==> src/rtl/imem_boot_loader_pkg.sv <==
// imem_boot_loader_pkg: shared state encoding and constants for the boot loader
package imem_boot_loader_pkg;
  typedef enum logic [1:0] {IDLE = 2'd0, RECV = 2'd1, WRITE = 2'd2, DONE = 2'd3} state_t;
  localparam logic [31:0] NOP_INSN = 32'h0000_0013;
  localparam int DEF_NUM_WORDS = 1024;
endpackage

==> src/rtl/imem_boot_loader_byte_word_packer.sv <==
// byte_word_packer: assembles accepted bytes little-endian into a 32-bit word
module byte_word_packer (
  input  logic        clk,
  input  logic        rst_n,
  input  logic        clr,
  input  logic        byte_en,
  input  logic [7:0]  byte_data,
  output logic [31:0] word,
  output logic        word_valid
);
  logic [1:0] k;
  assign word_valid = byte_en && k == 2'd3;
  always_ff @(posedge clk or negedge rst_n)
    if (!rst_n) begin
      k    <= '0;
      word <= '0;
    end else if (clr) k <= '0;
    else if (byte_en) begin
      word[{k, 3'd0} +: 8] <= byte_data;
      k                    <= k + 2'd1;
    end
endmodule

==> src/rtl/imem_boot_loader.sv <==
// imem_boot_loader: fills instruction memory from a byte stream while holding the core
module imem_boot_loader
  import imem_boot_loader_pkg::*;
#(
  parameter int NUM_WORDS = DEF_NUM_WORDS,
  parameter int ADDR_W    = $clog2(NUM_WORDS)
) (
  input  logic              clk,
  input  logic              rst_n,
  input  logic              start,
  input  logic [ADDR_W:0]   word_count,
  input  logic              byte_valid,
  input  logic [7:0]        byte_data,
  output logic              byte_ready,
  output logic              mem_we,
  output logic [31:0]       mem_addr,
  output logic [31:0]       mem_wdata,
  output logic              cpu_hold,
  output logic              load_done,
  output logic [31:0]       checksum
);
  localparam logic [ADDR_W:0] MAX_COUNT = (ADDR_W + 1)'(NUM_WORDS);
  state_t          state, nxt;
  logic [ADDR_W:0] count, idx;
  logic [31:0]     word;
  logic            word_valid, go, hs;
  assign go         = start && (state == IDLE || state == DONE);
  assign hs         = byte_valid && byte_ready;
  assign byte_ready = state == RECV;
  assign mem_we     = state == WRITE;
  assign cpu_hold   = state != DONE;
  assign load_done  = state == DONE;
  assign mem_wdata  = word;
  assign mem_addr   = 32'({idx[ADDR_W-1:0], 2'b00});
  byte_word_packer u_pack (
    .clk       (clk),
    .rst_n     (rst_n),
    .clr       (go),
    .byte_en   (hs),
    .byte_data (byte_data),
    .word      (word),
    .word_valid(word_valid)
  );
  always_ff @(posedge clk or negedge rst_n)
    if (!rst_n) state <= IDLE;
    else state <= nxt;
  // idx is one bit wider than the address so count == NUM_WORDS ends without wrapping
  always_comb begin
    nxt = state;
    nxt = go ? (word_count == '0 ? DONE : RECV) :
          (state == RECV && word_valid) ? WRITE :
          state == WRITE ? (idx + (ADDR_W + 1)'(1) == count ? DONE : RECV) : state;
  end
  always_ff @(posedge clk or negedge rst_n)
    if (!rst_n) begin
      count    <= '0;
      idx      <= '0;
      checksum <= '0;
    end else if (go) begin
      count    <= word_count > MAX_COUNT ? MAX_COUNT : word_count;
      idx      <= '0;
      checksum <= '0;
    end else if (state == WRITE) begin
      idx      <= idx + (ADDR_W + 1)'(1);
      checksum <= checksum + word;
    end
endmodule

==> config.mk <==
export PLATFORM = asap7
export DESIGN_NAME = imem_boot_loader
export DESIGN_NICKNAME = d
export VERILOG_FILES = /design/src/rtl/imem_boot_loader_pkg.sv /design/src/rtl/imem_boot_loader_byte_word_packer.sv /design/src/rtl/imem_boot_loader.sv
export SDC_FILE = /design/constraint.sdc
export NUM_CORES = 1
export LEC_CHECK = 0
export ABC_AREA = 1
export BUFFER_PORTS_ARGS = -buffer_cell BUFx3_ASAP7_75t_R
export CELL_PAD_IN_SITES_DETAIL_PLACEMENT = 1
export CELL_PAD_IN_SITES_GLOBAL_PLACEMENT = 1
export CORE_MARGIN = 2
export CORE_UTILIZATION = 39
export CORNER = BC
export DETAILED_ROUTE_END_ITERATION = 8
export HOLD_SLACK_MARGIN = 6.0
export PLACE_DENSITY = 0.81
export SKIP_CTS_REPAIR_TIMING = 1
export SYNTH_ARGS = -nofsm -noshare
export SYNTH_HDL_FRONTEND = slang
export SYNTH_SLANG_ARGS = --single-unit
==> constraint.sdc <==
# times in ps, capacitances in fF
create_clock -name clk -period 210 [get_ports clk]
set_input_delay 21 -clock clk [delete_from_list [all_inputs] [get_ports clk]]
set_output_delay 21 -clock clk [all_outputs]
set_load 3 [all_outputs]
==> summary.md, run 1 <==
| Metric | Value |
|---|---|
| Failing checks | negative setup slack |
| Row count | 59 |
| Clock Power Share | 0.066 |
| Gp weighted congestion | 0.580 |
| Clk sinks | 90 |
| Leak pwr | 85.2 nW |
| CTS clk-pin slew, worst paths | 22 ps |
| Worst hold path type | primary input to register |
| Final setup vio count | 22 |
| CTS Buf Count | 9 |
| Critical path fanouts, max | 3 |
| Input/output buffers | 100 |
| Startpoint Class | register |
| Antenna Diode Count | 0 |
| Kind of critical path | register to register |
| Share of cells above drive strength 1 | 0.400 |
| Largest net degree at the start of global routing | 43 |
| Psw | 3.00 mW |
| Vias in the first global route | 7952 |
| Drt pass-1 iters | 4 |
| Worst hold margin | 8.92 ps |
| Clock skew | 4.10 ps |
| Cell family with most CP delay | compound AO/OA/AOI/OAI gates |
| Die ar. | 411 sq um |
| Top Ports | 123 |
| PD cells | 45800 mW/mm^2 |
| TritonCTS clock tree | done |
| Slew headroom | 0.563 |
| # H-tree levels | 3 |
| Ratio of final minimum period to clock period | 1.07 |
| Sequential cell area fraction in the yosys report | 0.331 |
| Synth warnings | 1 |
| Total Routing Usage GR | 0.0838 |
| Setup TNS | -161 ps |
| Flop pwr share | 0.185 |
| Die H | 20.3 um |
| Top cell by count, worst path | NOR2x1 |
| Total congestion overflow | 0 |
| Worst setup margin | -14.9 ps |
| Routed WL | 3130 um |
| Max-Cap Viols | 0 |
| Vias/cell | 6.48 |
| # nets final | 1250 |
| Dpl hpwl | 2390 um |
| Worst slew pin tran | 140 ps |
| Crit-path max cell delay | 52 ps |
| Status | complete, but fails checks |
| Switching Share | 0.477 |
| Via count | 8746 |
| Clock root cell | BUFx4 |
| ANT nets after route | 0 |
| Syn Area/Cell | 0.122 sq um |
| DR iter-0 viols | 150 |
| Cells after Synth | 843 |
| Critical Path RT | 246 ps |
| Crit path arrival time | 261 ps |
| Combinational fraction of design power | 0.749 |
| Die Wd | 20.3 um |
| Starting Density | 0.400 |
| Max Freq | 4450 MHz |
| Netlist cell types | 35 |
| #FFs+latches synth | 90 |
| Remaining DRCs | 0 |
| Hold Fails Final Rpt | 0 |
| Std-Cell Core Area | 258 sq um |
| Post-place setup slack | -19.3 ps |
| First-pass GRT wire length | 4330 um |
| Later-pin clock latency in the skew report | 50 ps |
| Syn-to-layout area delta | 33.0% |
| CP Cell Sequence | NOR2x2 > FAx1 > NOR2x1 > INVx1 > AOI21x1 > AOI21x1 > NOR2x1 > NOR2x1 > BUFx3 > AO21x1 > OAI22x1 |
| Crit path buf inv count | 2 |
| Worst setup EP type | register |
| Worst IR drop on VDD | 13.5 mV |
| P_int | 3.29 mW |
| Pins Over Slew Limit | 0 |
| Power, Total | 6.29 mW |
| Buffer depth of the longest clock path | 2 |
| Post-synthesis cell area | 103 sq um |
| WL per Instance | 2.32 um |
| Tmin final | 225 ps |
| CP max-delay cell | DFFASRHQNx1 |
| Setup repair after global routing missed its margin | yes |
-- flip-flops by register name (all words and copies together) (netlist names) --
name         cells
checksum        32
idx             11
count           11
state            2
u_pack.k         2
u_pack.word     32
-- placed cells by master (no fill, tap or decap), types with 18 or more instances in the layout --
cell and n:
BUFx3 243, INVx1 139, NAND2x1 95, DFFASRHQNx1 90, TIEHIx1 90, NOR2x1 86, BUFx2 63, OAI21x1 52
AO21x1 48, AND2x2 40, AOI21x1 40, XOR2x2 24, OA21x2 24, TIELOx1 22, MAJx2 19, OAI22x1 18
-- power groups by stage --
stage | clock network (mW) | registers, mW | logic (mW)
3_5_place_dp | 0 | 1.18 | 4.45
2_1_floorplan | 0 | 1.25 | 3.07
4_1_cts | 0.420 | 1.17 | 4.46
3_3_place_gp | 0 | 1.18 | 4.41
6_report | 0.418 | 1.16 | 4.71
5_1_grt | 0.438 | 1.18 | 4.89
-- worst min-delay path, stage by stage --
cell and delay [ps]:
BUFx2 11, BUFx3 14, AND3x1 13, AO21x1 13
-- final timing paths --
path | startpoint | endpoint | slack (ps) | cells after the start
min in group asynchronous | rst_n | u_pack.word[24] | 17 | 5
hold reg to reg | idx[10] | idx[10] | 42 | 1
setup reg to reg | checksum[0] | checksum[14] | -15 | 11
max in group asynchronous | rst_n | checksum[5] | 132 | 5
hold / removal | byte_data[0] | u_pack.word[8] | 9 | 4
setup / recovery | checksum[0] | checksum[14] | -15 | 11
-- area by class of cell --
cell class | count | area (sq um)
tie | 112 | 4.90
tap | 118 | 3.44
clock buffer | 11 | 1.33
fill | 1954 | 121
sequential | 90 | 34.1
multi-input combinational | 546 | 59.1
clock inverter | 5 | 0.423
inverter | 153 | 6.91
timing repair buffer | 314 | 27.1
-- logic make-up (layout without fill, tap and decap cells) --
group           count (synthesis)  after routing  synth area share
other cells                     2            112          0.000847
fa+ha+maj                      20             20            0.0261
buf+inv                       205            483             0.104
flops                          90             90             0.331
compound gates                207            207             0.223
xor+xnor                       43             43            0.0674
simple gates                  276            276             0.248
-- metrics by stage --
step	util	area [sq um]	std cells
final	0.532	137	1349
after global routing	0.532	137	1349
after CTS	0.503	130	1259
after detailed placement	0.496	128	1243
after global placement	0.496	128	1243
after floorplan	-	108	953
-- layer usage --
layer  vias up  wire [um]  track usage
M1        3290          -            -
M2        4834       1070        0.186
M3         522       1650        0.178
M4         100        293       0.0237
M5           0        105       0.0182
M6           0          0            0
M7           -          0            0
-- cell usage after synthesis (all sizes together) --
cell type | number | share of area
INV | 153 | 0.066
NAND2 | 101 | 0.087
NOR2 | 94 | 0.082
DFFASRHQN | 90 | 0.33
BUF | 52 | 0.038
OAI21 | 52 | 0.059
AO21 | 50 | 0.042
AND2 | 47 | 0.040
AOI21 | 40 | 0.045
XOR2 | 27 | 0.042
OA21 | 24 | 0.024
MAJ | 19 | 0.024
OAI22 | 18 | 0.025
XNOR2 | 16 | 0.025
AND3 | 15 | 0.013
AO32 | 13 | 0.015
AO22 | 9 | 0.011
NOR3 | 7 | 0.011
NAND3 | 5 | 0.0078
OR5 | 3 | 0.0034
AND4 | 2 | 0.0021
OR2 | 2 | 0.0017
AOI22 | 1 | 0.0014
FA | 1 | 0.0020
TIEHI | 1 | 0.00042
TIELO | 1 | 0.00042
(Power assumes the default switching activity.)
==> run 2: changes to the inputs <==
Settings changed: CORE_UTILIZATION 39 to 41, PLACE_DENSITY 0.81 to 0.84.
==> run 2 against run 1 <==
The run still ends with negative setup slack unresolved; non-clock buffer count grew 8; critical path depth is the same; combinational power is essentially flat; worst setup slack lost 8.1 ps; register-to-register slack lost 8 ps; fmax shrank 3.5%; largest power group unchanged.
==> summary.md, run 2 (synthesis gave the netlist of run 1 again) <==
| Metric | Value |
|---|---|
| Status | complete, but fails checks |
| Failing checks | negative setup slack |
| Combinational fraction of design power | 0.744 |
| Commonest non-fill, non-tap cell in the layout | BUFx3 |
| Starting Density | 0.418 |
| CP max-delay cell | DFFASRHQNx1 |
| Syn-to-layout area delta | 33.8% |
| Total congestion overflow | 0 |
| Max-Cap Viols | 0 |
| Multi-input logic area | 59.0 sq um |
| Flop pwr share | 0.183 |
| Dpl hpwl | 2410 um |
| Largest registers | checksum (32), u_pack.word (32) |
| Ratio of final minimum period to clock period | 1.11 |
| WL per Instance | 2.36 um |
| Max Freq | 4290 MHz |
| ANT nets after route | 0 |
| Remaining DRCs | 0 |
| # fillers | 1910 |
| Input/output buffers | 100 |
| PD cells | 45800 mW/mm^2 |
| Power, Total | 6.32 mW |
| Vias/cell | 6.55 |
| Row count | 58 |
| Crit path arrival time | 269 ps |
| Worst setup EP type | register |
| Psw | 3.00 mW |
| Clock skew | 4.15 ps |
| Cell Count, Final, Fillers Out | 1355 |
| CP Cell Sequence | NOR2x2 > FAx1 > NOR2x1 > INVx1 > AOI21x1 > AOI21x1 > NOR2x1 > NOR2x1 > OAI21x1 > AO21x1 > OAI21x1 |
| Reg-to-reg slack, setup | -23 ps |
| Leak pwr | 86.3 nW |
| Clock Power Share | 0.073 |
| Crit-path max cell delay | 51 ps |
| Die Wd | 19.9 um |
| TritonCTS clock tree | done |
| Final setup vio count | 22 |
| Critical Path RT | 246 ps |
| Via count | 8873 |
| Crit path buf inv count | 1 |
| CTS clk-pin slew, worst paths | 22 ps |
| Gp weighted congestion | 0.581 |
| Die H | 19.9 um |
| Cell family with most CP delay | compound AO/OA/AOI/OAI gates |
| Worst setup margin | -22.9 ps |
| Pins Over Slew Limit | 0 |
| Worst slew pin tran | 151 ps |
| Cell count along the critical path | 11 |
| # H-tree levels | 3 |
| Top cell by count, worst path | NOR2x1 |
| Clk sinks | 90 |
| Setup repair after global routing missed its margin | yes |
| DR iter-0 viols | 129 |
| Total Routing Usage GR | 0.0885 |
| Share of cells above drive strength 1 | 0.404 |
| Placed cells | 1248 |
| Tmin final | 233 ps |
| Most frequent cells in the layout | BUFx3, INVx1, NAND2x1, DFFASRHQNx1, TIEHIx1 |
| Reg2reg start | checksum[0] |
| Switching Share | 0.475 |
| CTS Buf Count | 9 |
| Largest net degree at the start of global routing | 41 |
| Worst Setup EP | checksum[22] |
| Slew headroom | 0.529 |
| Kind of critical path | register to register |
| Buffer depth of the longest clock path | 2 |
| Beginning of the critical path | checksum[0] |
| Top Ports | 123 |
| Worst hold path type | primary input to register |
| Vias in the first global route | 8194 |
| R2r endpoint | checksum[22] |
| Die ar. | 395 sq um |
| P_int | 3.32 mW |
| Worst IR drop on VDD | 15.1 mV |
| FF-to-FF path depth | 11 |
| Clock root cell | BUFx4 |
| # nets final | 1258 |
| Std-Cell Core Area | 247 sq um |
| Later-pin clock latency in the skew report | 51 ps |
| First-pass GRT wire length | 4380 um |
| Routed WL | 3200 um |
| Critical path fanouts, max | 3 |
| Drt pass-1 iters | 4 |
| Reg area | 34.1 sq um |
| Startpoint Class | register |
| Antenna Diode Count | 0 |
| Hold Fails Final Rpt | 0 |
[run 2: worst min-delay path by stage]
stage / startpoint / to / slack, ps / cells after the start
global placement: word_count[8] / count[8] / 35 / 2
detailed placement: word_count[6] / count[6] / 35 / 2
global route: byte_data[3] / u_pack.word[11] / 6 / 4
CTS: word_count[6] / count[6] / -23 / 2
finish: byte_data[3] / u_pack.word[11] / 7 / 4
floorplan: rst_n / checksum[0] / 4 / 0
[run 2: power groups by stage]
stage | clock network (mW) | registers (mW) | logic (mW)
2_1_floorplan | 0 | 1.25 | 3.07
3_3_place_gp | 0 | 1.17 | 4.42
3_5_place_dp | 0 | 1.18 | 4.47
4_1_cts | 0.460 | 1.16 | 4.49
5_1_grt | 0.483 | 1.17 | 4.89
6_report | 0.462 | 1.16 | 4.71
[run 2: final cells by class]
| cell class | instances | share of cell area |
|---|---|---|
| Clock buffer | 12 | 0.0117 |
| Clock inverter | 4 | 0.00253 |
| Inverter | 153 | 0.0501 |
| Multi-Input combinational cell | 546 | 0.427 |
| Sequential cell | 90 | 0.247 |
| Tap cell | 116 | 0.0245 |
| Tie cell | 112 | 0.0355 |
| Timing Repair Buffer | 322 | 0.202 |
[run 2: tightest hold or removal path, cell delays in order]
cell,delay [ps]
BUFx2,11
BUFx3,14
AND3x1,13
AO21x1,12
[run 2: metrics by stage]
step	setup WS [ps]	area, sq um	TNS (ps)	hold slack, ps	utilization
finish	-22.9	138	-248	7.34	0.559
global placement	-15.2	128	-84.8	34.8	0.520
floorplan	-25.9	108	-133	4.10	-
detailed placement	-22.4	128	-183	35.0	0.520
global route	-31.3	138	-421	6.01	0.559
CTS	-28.3	130	-352	-22.6	0.528
[run 2: metal layers]
| layer | routed length [um] | vias up | global-route usage | share of wire |
|---|---|---|---|---|
| M3 | 1740 | 538 | 0.199 | 0.54 |
| M4 | 322 | 107 | 0.0221 | 0.10 |
| M2 | 1000 | 4922 | 0.180 | 0.31 |
| M7 | 0 | - | 0 | 0 |
| M1 | - | 3306 | - | - |
| M5 | 132 | 0 | 0.0256 | 0.041 |
| M6 | 0 | 0 | 0 | 0 |
==> run 3: changes to the inputs <==
Settings changed: BUFFER_PORTS_ARGS -buffer_cell BUFx3_ASAP7_75t_R to -buffer_cell BUFx2_ASAP7_75t_R, GPL_ROUTABILITY_DRIVEN set to 0.
==> run 3 against run 2 <==
The run still ends with negative setup slack unresolved; register-to-register slack better by 4 ps; clock power is 13% lower; worst hold slack better by 0.40 ps; final cell count is 0.44% lower; core utilization is 0.45 points lower; sequential cell count stayed put; global-route usage hardly changed; via count is 1.6% higher; first-iteration DRC count is 40% lower; non-clock buffer count is 6 lower; sequential share of layout area is 0.20 points higher; critical path depth stayed put; critical path type unchanged; critical endpoint unchanged; highest routed layer unchanged.
==> summary.md, run 3 (synthesis gave the netlist of run 1 again) <==
| Metric | Value |
|---|---|
| Die Wd | 19.9 um |
| Ratio of final minimum period to clock period | 1.09 |
| Via count | 9015 |
| Worst setup EP type | register |
| Max-Cap Viols | 0 |
| Share of cells above drive strength 1 | 0.410 |
| Largest net degree at the start of global routing | 30 |
| Kind of critical path | register to register |
| TritonCTS clock tree | done |
| Multi-input logic area | 59.5 sq um |
| Drt pass-1 iters | 4 |
| CP max-delay cell | DFFASRHQNx1 |
| Tmin final | 229 ps |
| # fillers | 1909 |
| Worst setup margin | -18.9 ps |
| Power, Total | 6.23 mW |
| Crit-path max cell delay | 51 ps |
| Critical path fanouts, max | 3 |
| Total Routing Usage GR | 0.0882 |
| Std-Cell Core Area | 247 sq um |
| Top Ports | 123 |
| Input/output buffers | 100 |
| Dpl hpwl | 2420 um |
| Antenna Diode Count | 0 |
| Vias/cell | 6.68 |
| CTS clk-pin slew, worst paths | 24 ps |
| WL per Instance | 2.37 um |
| Buffer depth of the longest clock path | 2 |
| Final setup vio count | 19 |
| Top cell by count, worst path | NOR2x1 |
| Reg-to-reg slack, setup | -19 ps |
| Crit path buf inv count | 1 |
| M2 WL | 1040 um |
| Setup TNS | -179 ps |
| Hold endpoint | u_pack.word[13] |
| Clk sinks | 90 |
| DR iter-0 viols | 78 |
| ANT nets after route | 0 |
| M4 wire len | 307 um |
| Worst slew pin tran | 96.6 ps |
| Max Freq | 4370 MHz |
| Worst hold path type | primary input to register |
| Starting Density | 0.418 |
| Post-place setup slack | -23.6 ps |
| FF-to-FF path depth | 11 |
| First-pass GRT wire length | 4360 um |
| Status | complete, but fails checks |
| Die ar. | 395 sq um |
| Startpoint Class | register |
| Remaining DRCs | 0 |
| Commonest non-fill, non-tap cell in the layout | BUFx3 |
| CTS Buf Count | 9 |
| Worst IR drop on VDD | 13.2 mV |
| Total congestion overflow | 0 |
| Cell family with most CP delay | compound AO/OA/AOI/OAI gates |
| Routed WL | 3190 um |
| Clock skew | 5.00 ps |
| Reg2reg start | u_pack.word[0] |
| Setup repair after global routing missed its margin | yes |
| Clock root cell | BUFx4 |
| R2r endpoint | checksum[22] |
| # H-tree levels | 3 |
| Slew headroom | 0.698 |
| Hold Fails Final Rpt | 0 |
| Critical Path RT | 247 ps |
| Crit path arrival time | 266 ps |
| Vias in the first global route | 8070 |
| PD cells | 45500 mW/mm^2 |
| Later-pin clock latency in the skew report | 52 ps |
| Worst hold margin | 7.74 ps |
| Syn-to-layout area delta | 32.7% |
| Pins Over Slew Limit | 0 |
| Largest registers | checksum (32), u_pack.word (32) |
| Launch point of the worst hold path | byte_data[5] |
| CP Cell Sequence | NOR2x2 > FAx1 > NOR2x1 > INVx1 > AOI21x1 > AOI21x1 > NOR2x1 > NOR2x1 > OAI21x1 > AO21x1 > OAI21x1 |
| Failing checks | negative setup slack |
| # nets final | 1252 |
| Leak pwr | 83.9 nW |
| Row count | 58 |
| Reg area | 34.1 sq um |
| Most frequent cells in the layout | BUFx3, BUFx2, INVx1, NAND2x1 |
| Hold Path Depth | 4 |
| Die H | 19.9 um |
| Routed M3 length | 1730 um |
-- run 3: cell types whose count changed in the layout (fill, tap and decap cells not counted), sizes merged --
cell	before	now
BUF	334	325
INV	157	158
CKINVDC	0	2
-- run 3: worst max-delay path by stage --
stage	startpoint	to	cells past startpoint	slack, ps
floorplan	u_pack.word[0]	checksum[22]	11	-26
CTS	checksum[0]	checksum[22]	11	-29
detailed placement	checksum[0]	checksum[22]	11	-24
global placement	checksum[0]	checksum[22]	11	-17
global route	u_pack.word[0]	checksum[22]	11	-25
finish	u_pack.word[0]	checksum[22]	11	-19
-- run 3: cell type report --
type,instances,share of cell area
inverters,153,0.0510
repair buffers,316,0.190
multi-input cells,546,0.435
tie cells,112,0.0358
clock buffers,9,0.00670
clock inverters,7,0.00819
well taps,116,0.0247
flip-flops and latches,90,0.249
-- run 3: routing by layer --
layer | share of wire | track usage
M2 | 0.32 | 0.184
M3 | 0.54 | 0.198
M4 | 0.096 | 0.0216
M5 | 0.038 | 0.0219
M6 | 0 | 0
M7 | 0 | 0
-- run 3: tightest hold or removal path: cells and delay by family --
| family | cells | cell delay [ps] |
|---|---|---|
| buffers and inverters | 2 | 26 |
| AND/OR/NAND/NOR | 1 | 13 |
| AO/OA/AOI/OAI | 1 | 12 |
-- run 3: power breakdown --
part           total [mW]  internal (mW)  switching (mW)
Sequential           1.16          0.933           0.229
Clock               0.402          0.131           0.271
Combinational        4.67           2.11            2.55
Total                6.23           3.18            3.05
-- run 3: metrics by stage --
step                utilization  std cells  instance area [sq um]
global route              0.555       1349                    137
global placement          0.514       1246                    127
CTS                       0.522       1262                    129
finish                    0.555       1349                    137
floorplan                     -        953                    108
detailed placement        0.514       1246                    127
